===== src/rtl/serial_pkg.sv =====
// Shared constants and state encoding for the UART receive/transmit pair.
package serial_pkg;

    localparam int DEFAULT_CLOCKS_PER_BIT = 52;

    typedef enum logic [2:0] {
        IDLE,
        START,
        DATA,
        STOP,
        WAIT_IDLE
    } rx_state_t;

endpackage


===== src/rtl/serial_rx_fifo.sv =====
// Circular receive FIFO. A push into a full FIFO is taken only when a pop frees a slot in the same cycle.
module serial_rx_fifo #(
    parameter int WIDTH = 8,
    parameter int DEPTH = 4
) (
    input  logic             clock,
    input  logic             reset,
    input  logic             push,
    input  logic             pop,
    input  logic [WIDTH-1:0] push_data,
    output logic [WIDTH-1:0] pop_data,
    output logic             full,
    output logic             empty
);
    localparam int PW = $clog2(DEPTH);

    logic [WIDTH-1:0] mem [DEPTH];
    logic [PW-1:0]    wr_ptr, rd_ptr;
    logic [PW:0]      count;
    logic             do_push, do_pop;

    assign full     = (count == (PW+1)'(DEPTH));
    assign empty    = (count == '0);
    assign do_pop   = pop && !empty;
    assign do_push  = push && (!full || do_pop);
    assign pop_data = empty ? '0 : mem[rd_ptr];

    always_ff @(posedge clock) begin
        if (!reset) begin
            wr_ptr <= '0;
            rd_ptr <= '0;
            count  <= '0;
        end else begin
            if (do_push) wr_ptr <= wr_ptr + PW'(1);
            if (do_pop)  rd_ptr <= rd_ptr + PW'(1);
            case ({do_push, do_pop})
                2'b10:   count <= count + (PW+1)'(1);
                2'b01:   count <= count - (PW+1)'(1);
                default: count <= count;
            endcase
        end
    end

    // When full, wr_ptr == rd_ptr: the slot being overwritten is the one popped this cycle.
    always_ff @(posedge clock) begin
        if (do_push) mem[wr_ptr] <= push_data;
    end

endmodule


===== src/rtl/serial_receiver.sv =====
// 8N1 UART receiver: synchronizer, framing FSM, receive FIFO and sticky error flags.
module serial_receiver
    import serial_pkg::*;
#(
    parameter int CLOCKS_PER_BIT = DEFAULT_CLOCKS_PER_BIT,
    parameter int FIFO_DEPTH     = 4
) (
    input  logic       clock,
    input  logic       reset,
    input  logic       serial_rx,
    output logic [7:0] rx_data,
    output logic       rx_valid,
    input  logic       rx_ready,
    output logic       rx_busy,
    output logic       framing_error,
    output logic       overrun_error,
    input  logic       clear_errors
);
    localparam int CW = $clog2(CLOCKS_PER_BIT);
    localparam logic [CW-1:0] CNT_LAST = CW'(CLOCKS_PER_BIT - 1);
    localparam logic [CW-1:0] CNT_MID  = CW'(CLOCKS_PER_BIT / 2 - 1);

    rx_state_t     state;
    logic [CW-1:0] cnt;
    logic [2:0]    bit_idx;
    logic [7:0]    shreg;
    logic          rx_meta, rx_s;
    logic          stop_sample, push_req, framing_set, overrun_set;
    logic          pop, fifo_full, fifo_empty;

    // Both flops reset high so a reset never looks like a start edge.
    always_ff @(posedge clock) begin
        if (!reset) begin
            rx_meta <= 1'b1;
            rx_s    <= 1'b1;
        end else begin
            rx_meta <= serial_rx;
            rx_s    <= rx_meta;
        end
    end

    always_ff @(posedge clock) begin
        if (!reset) begin
            state   <= IDLE;
            cnt     <= '0;
            bit_idx <= '0;
            shreg   <= '0;
        end else begin
            case (state)
                IDLE: begin
                    cnt <= '0;
                    if (!rx_s) state <= START;
                end
                START: begin
                    if (cnt == CNT_MID) begin
                        cnt     <= '0;
                        bit_idx <= '0;
                        state   <= rx_s ? IDLE : DATA;
                    end else begin
                        cnt <= cnt + CW'(1);
                    end
                end
                DATA: begin
                    if (cnt == CNT_LAST) begin
                        cnt   <= '0;
                        shreg <= {rx_s, shreg[7:1]};
                        if (bit_idx == 3'd7) state <= STOP;
                        else                 bit_idx <= bit_idx + 3'd1;
                    end else begin
                        cnt <= cnt + CW'(1);
                    end
                end
                STOP: begin
                    if (cnt == CNT_LAST) begin
                        cnt   <= '0;
                        state <= rx_s ? IDLE : WAIT_IDLE;
                    end else begin
                        cnt <= cnt + CW'(1);
                    end
                end
                WAIT_IDLE: begin
                    if (rx_s) state <= IDLE;
                end
                default: state <= IDLE;
            endcase
        end
    end

    assign stop_sample = (state == STOP) && (cnt == CNT_LAST);
    assign push_req    = stop_sample && rx_s;
    assign framing_set = stop_sample && !rx_s;
    assign pop         = rx_valid && rx_ready;
    assign overrun_set = push_req && fifo_full && !pop;
    assign rx_valid    = !fifo_empty;
    assign rx_busy     = (state != IDLE);

    serial_rx_fifo #(.WIDTH(8), .DEPTH(FIFO_DEPTH)) u_fifo (
        .clock     (clock),
        .reset     (reset),
        .push      (push_req),
        .pop       (pop),
        .push_data (shreg),
        .pop_data  (rx_data),
        .full      (fifo_full),
        .empty     (fifo_empty)
    );

    // A new error event beats a simultaneous clear.
    always_ff @(posedge clock) begin
        if (!reset) begin
            framing_error <= 1'b0;
            overrun_error <= 1'b0;
        end else begin
            if (framing_set)       framing_error <= 1'b1;
            else if (clear_errors) framing_error <= 1'b0;
            if (overrun_set)       overrun_error <= 1'b1;
            else if (clear_errors) overrun_error <= 1'b0;
        end
    end

endmodule


===== config.mk =====
export PLATFORM = ihp-sg13g2
export DESIGN_NAME = serial_receiver
export DESIGN_NICKNAME = d
export VERILOG_FILES = /design/src/rtl/serial_pkg.sv /design/src/rtl/serial_rx_fifo.sv /design/src/rtl/serial_receiver.sv
export SDC_FILE = /design/constraint.sdc
export NUM_CORES = 1
export LEC_CHECK = 0
export BUFFER_PORTS_ARGS = -buffer_cell sg13g2_buf_2
export CAP_MARGIN = 10
export CORE_ASPECT_RATIO = 2
export CORE_UTILIZATION = 40
export DETAILED_ROUTE_END_ITERATION = 8
export HOLD_SLACK_MARGIN = 0.12
export PLACE_DENSITY = 0.67
export REMOVE_ABC_BUFFERS = 1
export SLEW_MARGIN = 25
export SYNTH_ARGS = -nofsm -noshare
export SYNTH_HDL_FRONTEND = slang
export SYNTH_HIERARCHICAL = 1
export SYNTH_SLANG_ARGS = --single-unit

===== constraint.sdc =====
create_clock -name clock -period 1.8 [get_ports clock]
set_clock_uncertainty 0.2 [all_clocks]
set_input_delay 0.09 -clock clock [delete_from_list [all_inputs] [get_ports clock]]
set_output_delay 0.09 -clock clock [all_outputs]
set_load 0.005 [all_outputs]

; Yosys cells after proc, flatten, opt, wreduce, memory -nomap -nowiden
; Memory sizes are Yosys's and may differ from the RTL's. A register that Yosys moved wholly into a read port is not among the register bits.
; Index checks and enable logic that the tools add are counted.
[op_classes]
muxes = 25
n_eq_ne = 17
add_sub_neg = 6
n_reduce_logical = 25
[ops]
columns = operator, count
row1 = $mux 3, 10
row2 = $pmux 6 s3, 1
row3 = $pmux 3 s5, 1
row4 = $ne 2x2->1 const B, 7
row5 = $mux 6, 2
row6 = $pmux 3 s2, 2
row7 = $eq 3x3->1 const B, 3
row8 = $logic_and 1x1->1, 8
row9 = $mux 8, 1
row10 = $reduce_bool 2->1, 4
row11 = $add 3x1->3 const B, 2
row12 = $add 6x1->6 const B, 1
row13 = $eq 3x2->1 const B, 2
row14 = $eq 6x5->1 const B, 1
row15 = $eq 6x6->1 const B, 1
row16 = $logic_not 3->1, 2
row17 = $mux 2, 3
row18 = $reduce_and 6->1, 1
row19 = $reduce_bool 3->1, 2
row20 = $mux 1, 5
row21 = $add 2x1->2 const B, 2
row22 = $logic_not 1->1, 4
row23 = $reduce_and 4->1, 1
row24 = $eq 3x1->1 const B, 1
row25 = other kinds (6), 6
[totals]
ram_bits = 32
word_cells = 85
n_memories = 1
ff_bits = 31
inputBits = 5
output_inout_bits = 12
[memory_table]
columns = name, words, word_bits, read_ports, rd_clocked_by_memory_dff, wr, line
row1 = u_fifo.mem, 4, 8, 1, 1, 1, serial_rx_fifo.sv:17  ; logic [WIDTH-1:0] mem [DEPTH];

; Longest topological paths before layout
; Gate-level depths: netlist (run 1).
[logic_depth]
ltp_word = 8
depth_mapped = 8
depth_no_buf = 7

; Modules after synthesis
; Netlist (run 1), hierarchy kept.
[by_module_without_submodules]
columns = mod, area_per_inst_um2, cells_per_inst, n_inst, seq_area_each_um2
row1 = serial_rx_fifo, 3481.8, 143, 1, 2008.5
row2 = serial_receiver, 2311.4, 145, 1, 1175.7

; Worst setup path after synthesis (run 1)
; OpenSTA, ideal clock, no wires.
[synth_timing]
kind = register -> register
from = register cnt[2]
to = memory u_fifo.mem[0][1]
path_slack_ps = 62
arrival_ps = 1416
synth_period_minus_slack_ps = 1738
stages_incl_launch_ff = 8
required_ps = 1478
cell_sequence = dfrbpq_1 > nand3b_1 > nor2_2 > and4_1 > inv_1 > a21o_2 > nor3_2 > mux2_1
[synth_via]
elab_chain_cells = 6
[synth_lines]
columns = item, line
row1 = from (decl), serial_receiver.sv:24  ; logic [CW-1:0] cnt;
row2 = from (signal assigned), serial_receiver.sv:60  ; cnt <= cnt + CW'(1);
row3 = from (signal assigned), serial_receiver.sv:70  ; cnt <= cnt + CW'(1);
row4 = from (signal assigned), serial_receiver.sv:78  ; cnt <= cnt + CW'(1);
row5 = $eq 6x6->1, serial_receiver.sv:89  ; assign stop_sample = (state == STOP) && (cnt == CNT_LAST);
row6 = $logic_and 1x1->1, serial_receiver.sv:89
row7 = $logic_and 1x1->1, serial_receiver.sv:90  ; assign push_req = stop_sample && rx_s;
row8 = via push_req, serial_receiver.sv:28  ; logic stop_sample, push_req, framing_set, overrun_set;
row9 = $logic_and 1x1->1, serial_rx_fifo.sv:25  ; assign do_push = push && (!full || do_pop);
row10 = $mux 1, serial_rx_fifo.sv:46  ; if (do_push) mem[wr_ptr] <= push_data;
row11 = $mux 1 (implied by the code), serial_rx_fifo.sv:46
row12 = to (decl), serial_rx_fifo.sv:17
; The timed path passes the listed nets, and every way through them passes these cells.

; Worst setup path after layout (run 1)
[layout_timing]
from = register cnt[0]
to = memory u_fifo.mem[1][3]
; The elaborated chain is that of the path after synthesis.

==> results of run 1 <==
==> report_power, final <==
part           internal (mW)  switching [mW]
Clock                   1.35           0.536
Combinational         0.0729           0.105
Sequential              1.98          0.0168
==> metal layers <==
| layer | wire length [um] | vias to the layer above |
|---|---|---|
| Metal5 | 0 | - |
| Metal4 | 284 | 0 |
| Metal3 | 3180 | 48 |
| Metal2 | 5720 | 1016 |
| Metal1 | - | 1254 |
==> critical path, delay by kind of cell, from the launching register on <==
kind	cells	cell delay (ns)
mux	1	0.22
simple gates	5	0.76
flops	1	0.22
compound gates	1	0.12
==> flip-flops by register name, summed over array words and instances (netlist names), named ones only <==
| signal | count |
|---|---|
| bit_idx | 3 |
| cnt | 6 |
| framing_error | 1 |
| overrun_error | 1 |
| rx_meta | 1 |
| rx_s | 1 |
| shreg | 8 |
| state | 3 |
| u_fifo/count | 3 |
| u_fifo/mem | 32 |
| u_fifo/rd_ptr | 2 |
| u_fifo/wr_ptr | 2 |
==> cells by family (layout without fill, tap and decap cells) <==
kind of cell,count (synthesis),count (layout)
simple gates,101,101
compound gates,47,47
flops,65,65
buf+inv,23,87
xor+xnor,8,8
other cells,2,65
mux,42,42
==> per-stage QoR <==
stage          hold slack [ns]  cells  utilization, %  total power, mW
2_1_floorplan          -0.0367    339               -             2.13
3_3_place_gp            0.0554    373            45.6             2.18
3_5_place_dp            0.0628    373            45.6             2.18
6_report                 0.118    415            52.6             4.06
4_1_cts                  0.121    415            52.6             4.09
5_1_grt                  0.131    415            52.6             4.18
==> Yosys cell counts (3+ instances only) <==
cell type,n
a21oi_1,19
a22oi_1,6
and2_1,11
buf_1,5
buf_2,3
buf_4,3
dfrbpq_1,65
inv_1,10
mux2_1,34
mux4_1,8
nand2_1,20
nand2b_1,4
nand3_1,5
nand3b_1,4
nand4_1,4
nor2_1,18
nor2b_1,15
nor3_1,7
nor4_1,3
o21ai_1,19
xnor2_1,6
==> final timing paths <==
check / end / slack [ns] / depth (start not counted)
setup / recovery: u_fifo/mem[1][3]$_DFFE_PP_ / 0.14 / 7
hold / removal: u_fifo/mem[0][3]$_DFFE_PP_ / 0.12 / 1
setup reg to reg: u_fifo/mem[1][3]$_DFFE_PP_ / 0.14 / 7
hold reg to reg: u_fifo/mem[0][3]$_DFFE_PP_ / 0.12 / 1
==> area by class of cell <==
| class | count | area, um2 | share of cell area [%] |
|---|---|---|---|
| Sequential cell | 65 | 3180 | 43.1 |
| Timing Repair Buffer | 44 | 445 | 6.01 |
| Multi-Input combinational cell | 198 | 2400 | 32.5 |
| Inverter | 11 | 61.7 | 0.834 |
| Clock buffer | 17 | 749 | 10.1 |
| Tie cell | 65 | 472 | 6.38 |
| Clock inverter | 15 | 81.6 | 1.10 |
==> reports/results.ini, run 1 <==
[synthesis]
synth_compound_area_share_pct = 7.79
synthCells = 288
netlist_area_mm2 = 0.00579
synth_seq_cells = 65
synth_area_leaders = dfrbpq_1 (55%), mux2_1 (11%), mux4_1 (5.3%)
synth_mux_area_share_pct = 15.9
synth_comb_area_leader = multiplexers
yosysSeqAreaShare_pct = 55.0
yosys_warnings = 4
avgSynthCellArea_um2 = 20.1
synthXorXnorAreaFrac_pct = 2.00
synth_cell_types = 35
yosys.area_share.simple_pct = 15.8
synth.top_cell.area_share_pct = 55.0
ys.flop_type = dfrbpq_1
yosys.area.top_type = dfrbpq_1

[timing]
setup_tns_ns = 0
slew_headroom_pct = 82.5
clock.fmax_mhz = 603
slew_violations = 0
finalHoldViolations = 0
drv_fanout = 1
fin_crit_ns = 1.66
fin_crit_sh_pct = 92.2
worstMarginPinSlew_ns = 0.440
finalWorstSetupSlack_ns = 0.141
setup_viol = 0
rsz0062_at_grt = false

[setup_path]
crit_required_ns = 1.77
arrival_ns = 1.63
endpoint_kind = flip-flop
worstPathMaxFanout = 8
crit-reg2reg-launch = cnt[0]$_SDFFE_PN0P_
criticalPathCategory = reg2reg
worstSetupStartpoint = cnt[0]$_SDFFE_PN0P_
cp-start-kind = flip-flop
crit_path_top_delay_cell = and2_1
path_cells = nand3b_1 > nor2_2 > and4_1 > nand2_1 > a21oi_1 > and2_1 > mux2_1
critical-path-max-stage-delay_ns = 0.27

[finish]
final_area_mm2 = 0.00740
final_cell_mix = dfrbpq_1 (65), tiehi (65), mux2_1 (34)
drive_gt1_share_pct = 10.4
diodes = 0
syn_to_final_growth_pct = 27.7
fillers = 792
fin_nets = 407

[route]
dr.pass1.iters = 4
viasPerCell = 5.59
routed_wl_um = 9190
avgRoutedWirePerCell_um = 22.1
vias = 2318
drt_iter0_markers = 121
remaining_drc_errors = 0
drtAntennaViolNets = 0

[die]
die_height_um = 205
initial_core_util_pct = 41.2
chipWidth_um = 120
core_area_mm2 = 0.0141
nWellTaps = 0
die_area_mm2 = 0.0246
rows = 44
boundaryPins = 17

[power_and_ir_drop]
power.leakage_nw = 458
peakVddDrop_mv = 3.14
p_per_area_mw_per_mm2 = 550

[placed_design]
numPortBuffers = 16
dp_hpwl_um = 6840
dpl_cell_area_mm2 = 0.00640
pre_cts_slack_ns = 0.152
place.gp.congestion = 0.464

[hold_path]
hold_start = u_fifo/mem[0][3]$_DFFE_PP_
hp-class = reg2reg

[clock_network]
clockRootBuffer = buf_8
htreeDepth = 4
clkSlewWorstSetupHoldPaths_ns = 0.03
cts.repair.resized = 0
cts_buffer_depth = 2
clock-sinks = 65
clock_latency_ns = 0.29
cts_tree = done
post_cts.repair.setup_buffers = 0
cts_made_buffers = 17
holdBufCountCts = 10

[global_routing]
antenna_found_initial = 0
grt_pass1_vias = 2350
grt_remaining_overflow = 0
use_metal4_pct = 0
grt_util_metal2_pct = 16.8
grt_usage_pct = 5.66
grt_max_degree = 17
metal3_usage_pct = 6.88
grt-busiest-layer = Metal2
grt_first_pass_wirelength_um = 15100

[run_status]
violations = fanout limit
outcome = finished, violations left

[run]
max_cap_viol_count = 0

Note: power is estimated with default switching activity, not from simulation.
==> run 2: changes to the inputs <==
--- a/config.mk
+++ b/config.mk
@@ -12,7 +12,6 @@
 export DETAILED_ROUTE_END_ITERATION = 8
 export HOLD_SLACK_MARGIN = 0.12
 export PLACE_DENSITY = 0.67
-export REMOVE_ABC_BUFFERS = 1
 export SLEW_MARGIN = 25
 export SYNTH_ARGS = -nofsm -noshare
 export SYNTH_HDL_FRONTEND = slang
==> run 2 against run 1 <==
Compared with the run above: the flow still finishes with violations (fanout limit); die area unchanged; clock-buffer cell count is the same; register-to-register slack worse by 0.02 ns; largest power group unchanged; wire length decreased by 0.47%; largest cell class unchanged; first-iteration DRC count increased by 16%.
==> reports/results.ini, run 2 (same netlist as run 1, synthesis figures left out) <==
[setup_path]
critical-path-max-stage-delay_ns = 0.25
crit_required_ns = 1.77
crit-reg2reg-launch = cnt[1]$_SDFFE_PN0P_
criticalPathCategory = reg2reg
path_cells = nand3b_1 > nor2_2 > and4_1 > nand2_1 > a21oi_1 > and2_1 > buf_2 > mux2_1
arrival_ns = 1.65
endpoint_kind = flip-flop
worstPathMaxFanout = 8
r2r_slack_ns = 0.12
r2r_end = u_fifo/mem[3][0]$_DFFE_PP_
cp-start-kind = flip-flop
crit_path_top_delay_cell = dfrbpq_1
rr_worst_depth = 8

[global_routing]
grt_max_degree = 17
grt_first_pass_wirelength_um = 14900
grt_usage_pct = 5.68
grt_pass1_vias = 2327
grt_remaining_overflow = 0
antenna_found_initial = 0

[finish]
fillers = 781
syn_to_final_growth_pct = 27.9
largest_register_ffs = 32
diodes = 0
seq_area_mm2 = 0.00318
reg_top3 = u_fifo/mem: 32 flops, shreg: 8 flops, cnt: 6 flops
drive_gt1_share_pct = 10.6
final_util_pct = 52.8
final_cell_mix = dfrbpq_1 (65), tiehi (65), mux2_1 (34)
fin_nets = 409
multiInputGateArea_mm2 = 0.00240
top_register = u_fifo/mem

[route]
remaining_drc_errors = 0
dr.pass1.iters = 4
drtAntennaViolNets = 0
avgRoutedWirePerCell_um = 21.9
vias = 2261
routed_wl_um = 9150
drt_iter0_markers = 140
viasPerCell = 5.42

[run_status]
violations = fanout limit
outcome = finished, violations left

[die]
initial_core_util_pct = 41.2
boundaryPins = 17
nWellTaps = 0
chipWidth_um = 120
rows = 44
die_height_um = 205
core_area_mm2 = 0.0141
die_area_mm2 = 0.0246

[clock_network]
clockRootBuffer = buf_8
htreeDepth = 4
clock-sinks = 65
cts_made_buffers = 17
cts.repair.resized = 0
cts_tree = done
clock_latency_ns = 0.30
clkSlewWorstSetupHoldPaths_ns = 0.03
cts_buffer_depth = 2

[hold_path]
whs_path_depth = 1
worstHoldEndpoint = u_fifo/mem[1][4]$_DFFE_PP_
hp-class = reg2reg
hold_start = u_fifo/mem[1][4]$_DFFE_PP_

[power_and_ir_drop]
p_sw_share_pct = 16.4
p_comb_share_pct = 4.4
power_switching_uw = 669
internal_power_mw = 3.41
pwr-share-clk_pct = 46.6
totalPowerFinal_mw = 4.08
seq_power_share_pct = 49.0
p_per_area_mw_per_mm2 = 550
power.leakage_nw = 459
peakVddDrop_mv = 5.05

[timing]
setup_tns_ns = 0
worstMarginPinSlew_ns = 0.412
drv_fanout = 1
finalHoldViolations = 0
slew_violations = 0
setup_viol = 0
rsz0062_at_grt = false
slew_headroom_pct = 83.6
fin_crit_sh_pct = 93.3
whs_ns = 0.117
clock.fmax_mhz = 595
fin_crit_ns = 1.68

[run]
max_cap_viol_count = 0

[placed_design]
dp_hpwl_um = 6810
place.gp.congestion = 0.461
numPortBuffers = 16

-- run 2: changes by cell type in the layout (fill, tap and decap cells not counted), sizes merged --
| cell | before | now |
|---|---|---|
| buf | 51 | 53 |
-- run 2: final cells by class --
cell class                 instances  share of cell area, %
sequential                        65                   43.0
multi-input combinational        198                   32.4
clock buffer                      17                   10.1
tie                               65                   6.36
timing repair buffer              46                   6.22
clock inverter                    15                   1.10
inverter                          11                  0.832
-- run 2: worst max path at each step --
stage,start,endpoint,cells after the start
after floorplan,cnt[2]$_SDFFE_PN0P_,u_fifo/mem[0][1]$_DFFE_PP_,7
after global placement,cnt[1]$_SDFFE_PN0P_,u_fifo/mem[2][7]$_DFFE_PP_,8
after detailed placement,cnt[1]$_SDFFE_PN0P_,u_fifo/mem[2][4]$_DFFE_PP_,8
after CTS,cnt[1]$_SDFFE_PN0P_,u_fifo/mem[2][4]$_DFFE_PP_,8
after global routing,cnt[1]$_SDFFE_PN0P_,u_fifo/mem[3][0]$_DFFE_PP_,8
final,cnt[1]$_SDFFE_PN0P_,u_fifo/mem[3][0]$_DFFE_PP_,8
-- run 2: per-layer routing --
layer,vias to the layer above,wire [um],GRT usage [%]
Metal5,-,0,0
Metal3,27,2960,6.74
Metal4,0,138,0
Metal2,975,6050,17.1
Metal1,1259,-,-
-- run 2: timing repair --
| action | 4_1_cts | 5_1_grt |
|---|---|---|
| setup endpoints to repair | 0 | 3 |
| hold buffers | 10 | 0 |
| setup buffers | 0 | 1 |
| endpoints found under the hold margin | 34 | 0 |
-- run 2: power groups by stage --
| stage | Clock (mW) | Combinational [mW] | Sequential [mW] |
|---|---|---|---|
| 3_5_place_dp | 0 | 0.168 | 2.01 |
| 5_1_grt | 2.00 | 0.205 | 2.00 |
| 2_1_floorplan | 0 | 0.128 | 2.01 |
| 3_3_place_gp | 0 | 0.169 | 2.01 |
| 4_1_cts | 1.93 | 0.178 | 2.00 |
| 6_report | 1.90 | 0.181 | 2.00 |
-- run 2: per-stage QoR --
step	cells	cell area, um2	worst slack, ns
3_5_place_dp	374	6410	0.143
6_report	417	7410	0.120
4_1_cts	416	7400	0.129
5_1_grt	417	7410	0.000928
2_1_floorplan	351	6250	0.0618
3_3_place_gp	374	6410	0.166
-- run 2: worst max-delay path: cells and delay by family, from the launching register on --
| kind | cells | cell delay [ns] |
|---|---|---|
| simple gates | 5 | 0.64 |
| buf+inv | 1 | 0.15 |
| compound gates | 1 | 0.13 |
| mux | 1 | 0.19 |
| flops | 1 | 0.25 |
==> run 3: changes to the inputs <==
--- a/config.mk
+++ b/config.mk
@@ -11,7 +11,7 @@
 export CORE_UTILIZATION = 40
 export DETAILED_ROUTE_END_ITERATION = 8
 export HOLD_SLACK_MARGIN = 0.12
-export PLACE_DENSITY = 0.67
+export PLACE_DENSITY = 0.7
 export SLEW_MARGIN = 25
 export SYNTH_ARGS = -nofsm -noshare
 export SYNTH_HDL_FRONTEND = slang
==> run 3 against run 2 <==
Compared with the run above: largest power group unchanged; register-to-register slack about the same; clock-buffer cell count is the same; die area did not move; via count rose by 1.3%; utilization is essentially flat; the run still ends with fanout limit unresolved; sequential cell count stayed put; critical endpoint is now u_fifo/mem[0][4]$_DFFE_PP_; sequential share of layout area hardly changed.
==> reports/results.ini, run 3 (same netlist as run 1, synthesis figures left out) <==
[run_status]
outcome = finished, violations left
violations = fanout limit

[global_routing]
grt_usage_pct = 5.50
grt_pass1_vias = 2351
antenna_found_initial = 0
grt_remaining_overflow = 0
grt_first_pass_wirelength_um = 14900
grt_max_degree = 17

[finish]
multiInputGateArea_mm2 = 0.00241
fin_nets = 407
syn_to_final_growth_pct = 27.8
drive_gt1_share_pct = 10.6
fillers = 758
largest_register_ffs = 32
top_register = u_fifo/mem
seq_area_mm2 = 0.00318
final_cell_mix = dfrbpq_1 (65), tiehi (65), mux2_1 (34)
diodes = 0
reg_top3 = u_fifo/mem: 32 flops, shreg: 8 flops, cnt: 6 flops

[power_and_ir_drop]
totalPowerFinal_mw = 4.06
p_per_area_mw_per_mm2 = 548
peakVddDrop_mv = 10.1
power.leakage_nw = 464

[hold_path]
worstHoldEndpoint = u_fifo/mem[2][1]$_DFFE_PP_
hp-class = reg2reg
whs_path_depth = 1
hold_start = u_fifo/mem[2][1]$_DFFE_PP_

[clock_network]
cts_made_buffers = 17
cts_buffer_depth = 2
clock-sinks = 65
htreeDepth = 4
clockRootBuffer = buf_8
cts_tree = done
clock_latency_ns = 0.29
clkSlewWorstSetupHoldPaths_ns = 0.03

[route]
drt_iter0_markers = 138
viasPerCell = 5.52
dr.pass1.iters = 4
routed_wl_um = 8900
remaining_drc_errors = 0
vias = 2291
drtAntennaViolNets = 0
avgRoutedWirePerCell_um = 21.5

[timing]
fin_crit_ns = 1.69
setup_viol = 0
finalHoldViolations = 0
drv_fanout = 1
fin_crit_sh_pct = 93.8
slew_headroom_pct = 83.7
worstMarginPinSlew_ns = 0.409
clock.fmax_mhz = 592
whs_ns = 0.116
slew_violations = 0
setup_tns_ns = 0
rsz0062_at_grt = false

[die]
rows = 44
chipWidth_um = 120
die_area_mm2 = 0.0246
initial_core_util_pct = 41.2
nWellTaps = 0
die_height_um = 205
core_area_mm2 = 0.0141
boundaryPins = 17

[setup_path]
arrival_ns = 1.66
r2r_slack_ns = 0.11
crit-reg2reg-launch = cnt[1]$_SDFFE_PN0P_
r2r_end = u_fifo/mem[0][4]$_DFFE_PP_
crit_required_ns = 1.77
cp-start-kind = flip-flop
criticalPathCategory = reg2reg
worstPathMaxFanout = 8
endpoint_kind = flip-flop
rr_worst_depth = 8

[placed_design]
place.gp.congestion = 0.457
dp_hpwl_um = 6740
numPortBuffers = 16

[run]
max_cap_viol_count = 0

-- run 3: how the worst max path moves through the flow --
| stage | endpoint | start | cells after the start |
|---|---|---|---|
| after global routing | u_fifo/mem[0][4]$_DFFE_PP_ | cnt[1]$_SDFFE_PN0P_ | 8 |
| after CTS | u_fifo/mem[1][3]$_DFFE_PP_ | cnt[1]$_SDFFE_PN0P_ | 7 |
| after floorplan | u_fifo/mem[0][1]$_DFFE_PP_ | cnt[2]$_SDFFE_PN0P_ | 7 |
| final | u_fifo/mem[0][4]$_DFFE_PP_ | cnt[1]$_SDFFE_PN0P_ | 8 |
| after detailed placement | u_fifo/mem[1][6]$_DFFE_PP_ | cnt[1]$_SDFFE_PN0P_ | 7 |
| after global placement | u_fifo/mem[1][7]$_DFFE_PP_ | cnt[1]$_SDFFE_PN0P_ | 7 |
-- run 3: worst max-delay path, stage by stage, from the launching register on --
cell and delay (ns):
dfrbpq_1 0.26, nand3b_1 0.19, nor2_2 0.10, and4_1 0.19, inv_1 0.04, a21o_2 0.15, nor3_2 0.07, buf_2 0.18
mux2_1 0.19
-- run 3: area by class of cell --
type / instances / share of cell area (%)
flip-flops and latches: 65 / 43.0
inverters: 11 / 0.833
multi-input cells: 198 / 32.5
clock buffers: 17 / 10.1
clock inverters: 15 / 1.10
tie cells: 65 / 6.37
repair buffers: 44 / 6.10
-- run 3: routing by layer --
| layer | vias to the layer above | GRT usage, % | routed length [um] |
|---|---|---|---|
| Metal5 | - | 0 | 0 |
| Metal4 | 0 | 0 | 299 |
| Metal3 | 38 | 6.88 | 3040 |
| Metal2 | 998 | 16.1 | 5570 |
| Metal1 | 1255 | - | - |
-- run 3: repair_timing --
item,4_1_cts,5_1_grt
setup buffers,0,0
endpoints found under the hold margin,23,0
endpoints found under the setup margin,0,16
hold buffers,11,0
gates resized for setup,0,2
-- run 3: report_power, final --
part | total (mW) | switching [mW] | internal [mW]
clock | 1.88 | 0.532 | 1.35
combinational | 0.180 | 0.107 | 0.0727
sequential | 2.00 | 0.0148 | 1.98
-- run 3: per-stage QoR --
stage / std cells / util (%) / setup slack [ns] / instance area (um2)
after global routing: 415 / 52.7 / 0.0106 / 7410
after CTS: 415 / 52.7 / 0.0853 / 7400
after detailed placement: 372 / 45.5 / 0.0839 / 6390
after global placement: 372 / 45.5 / 0.136 / 6390
final: 415 / 52.7 / 0.111 / 7410
after floorplan: 351 / - / 0.0618 / 6250
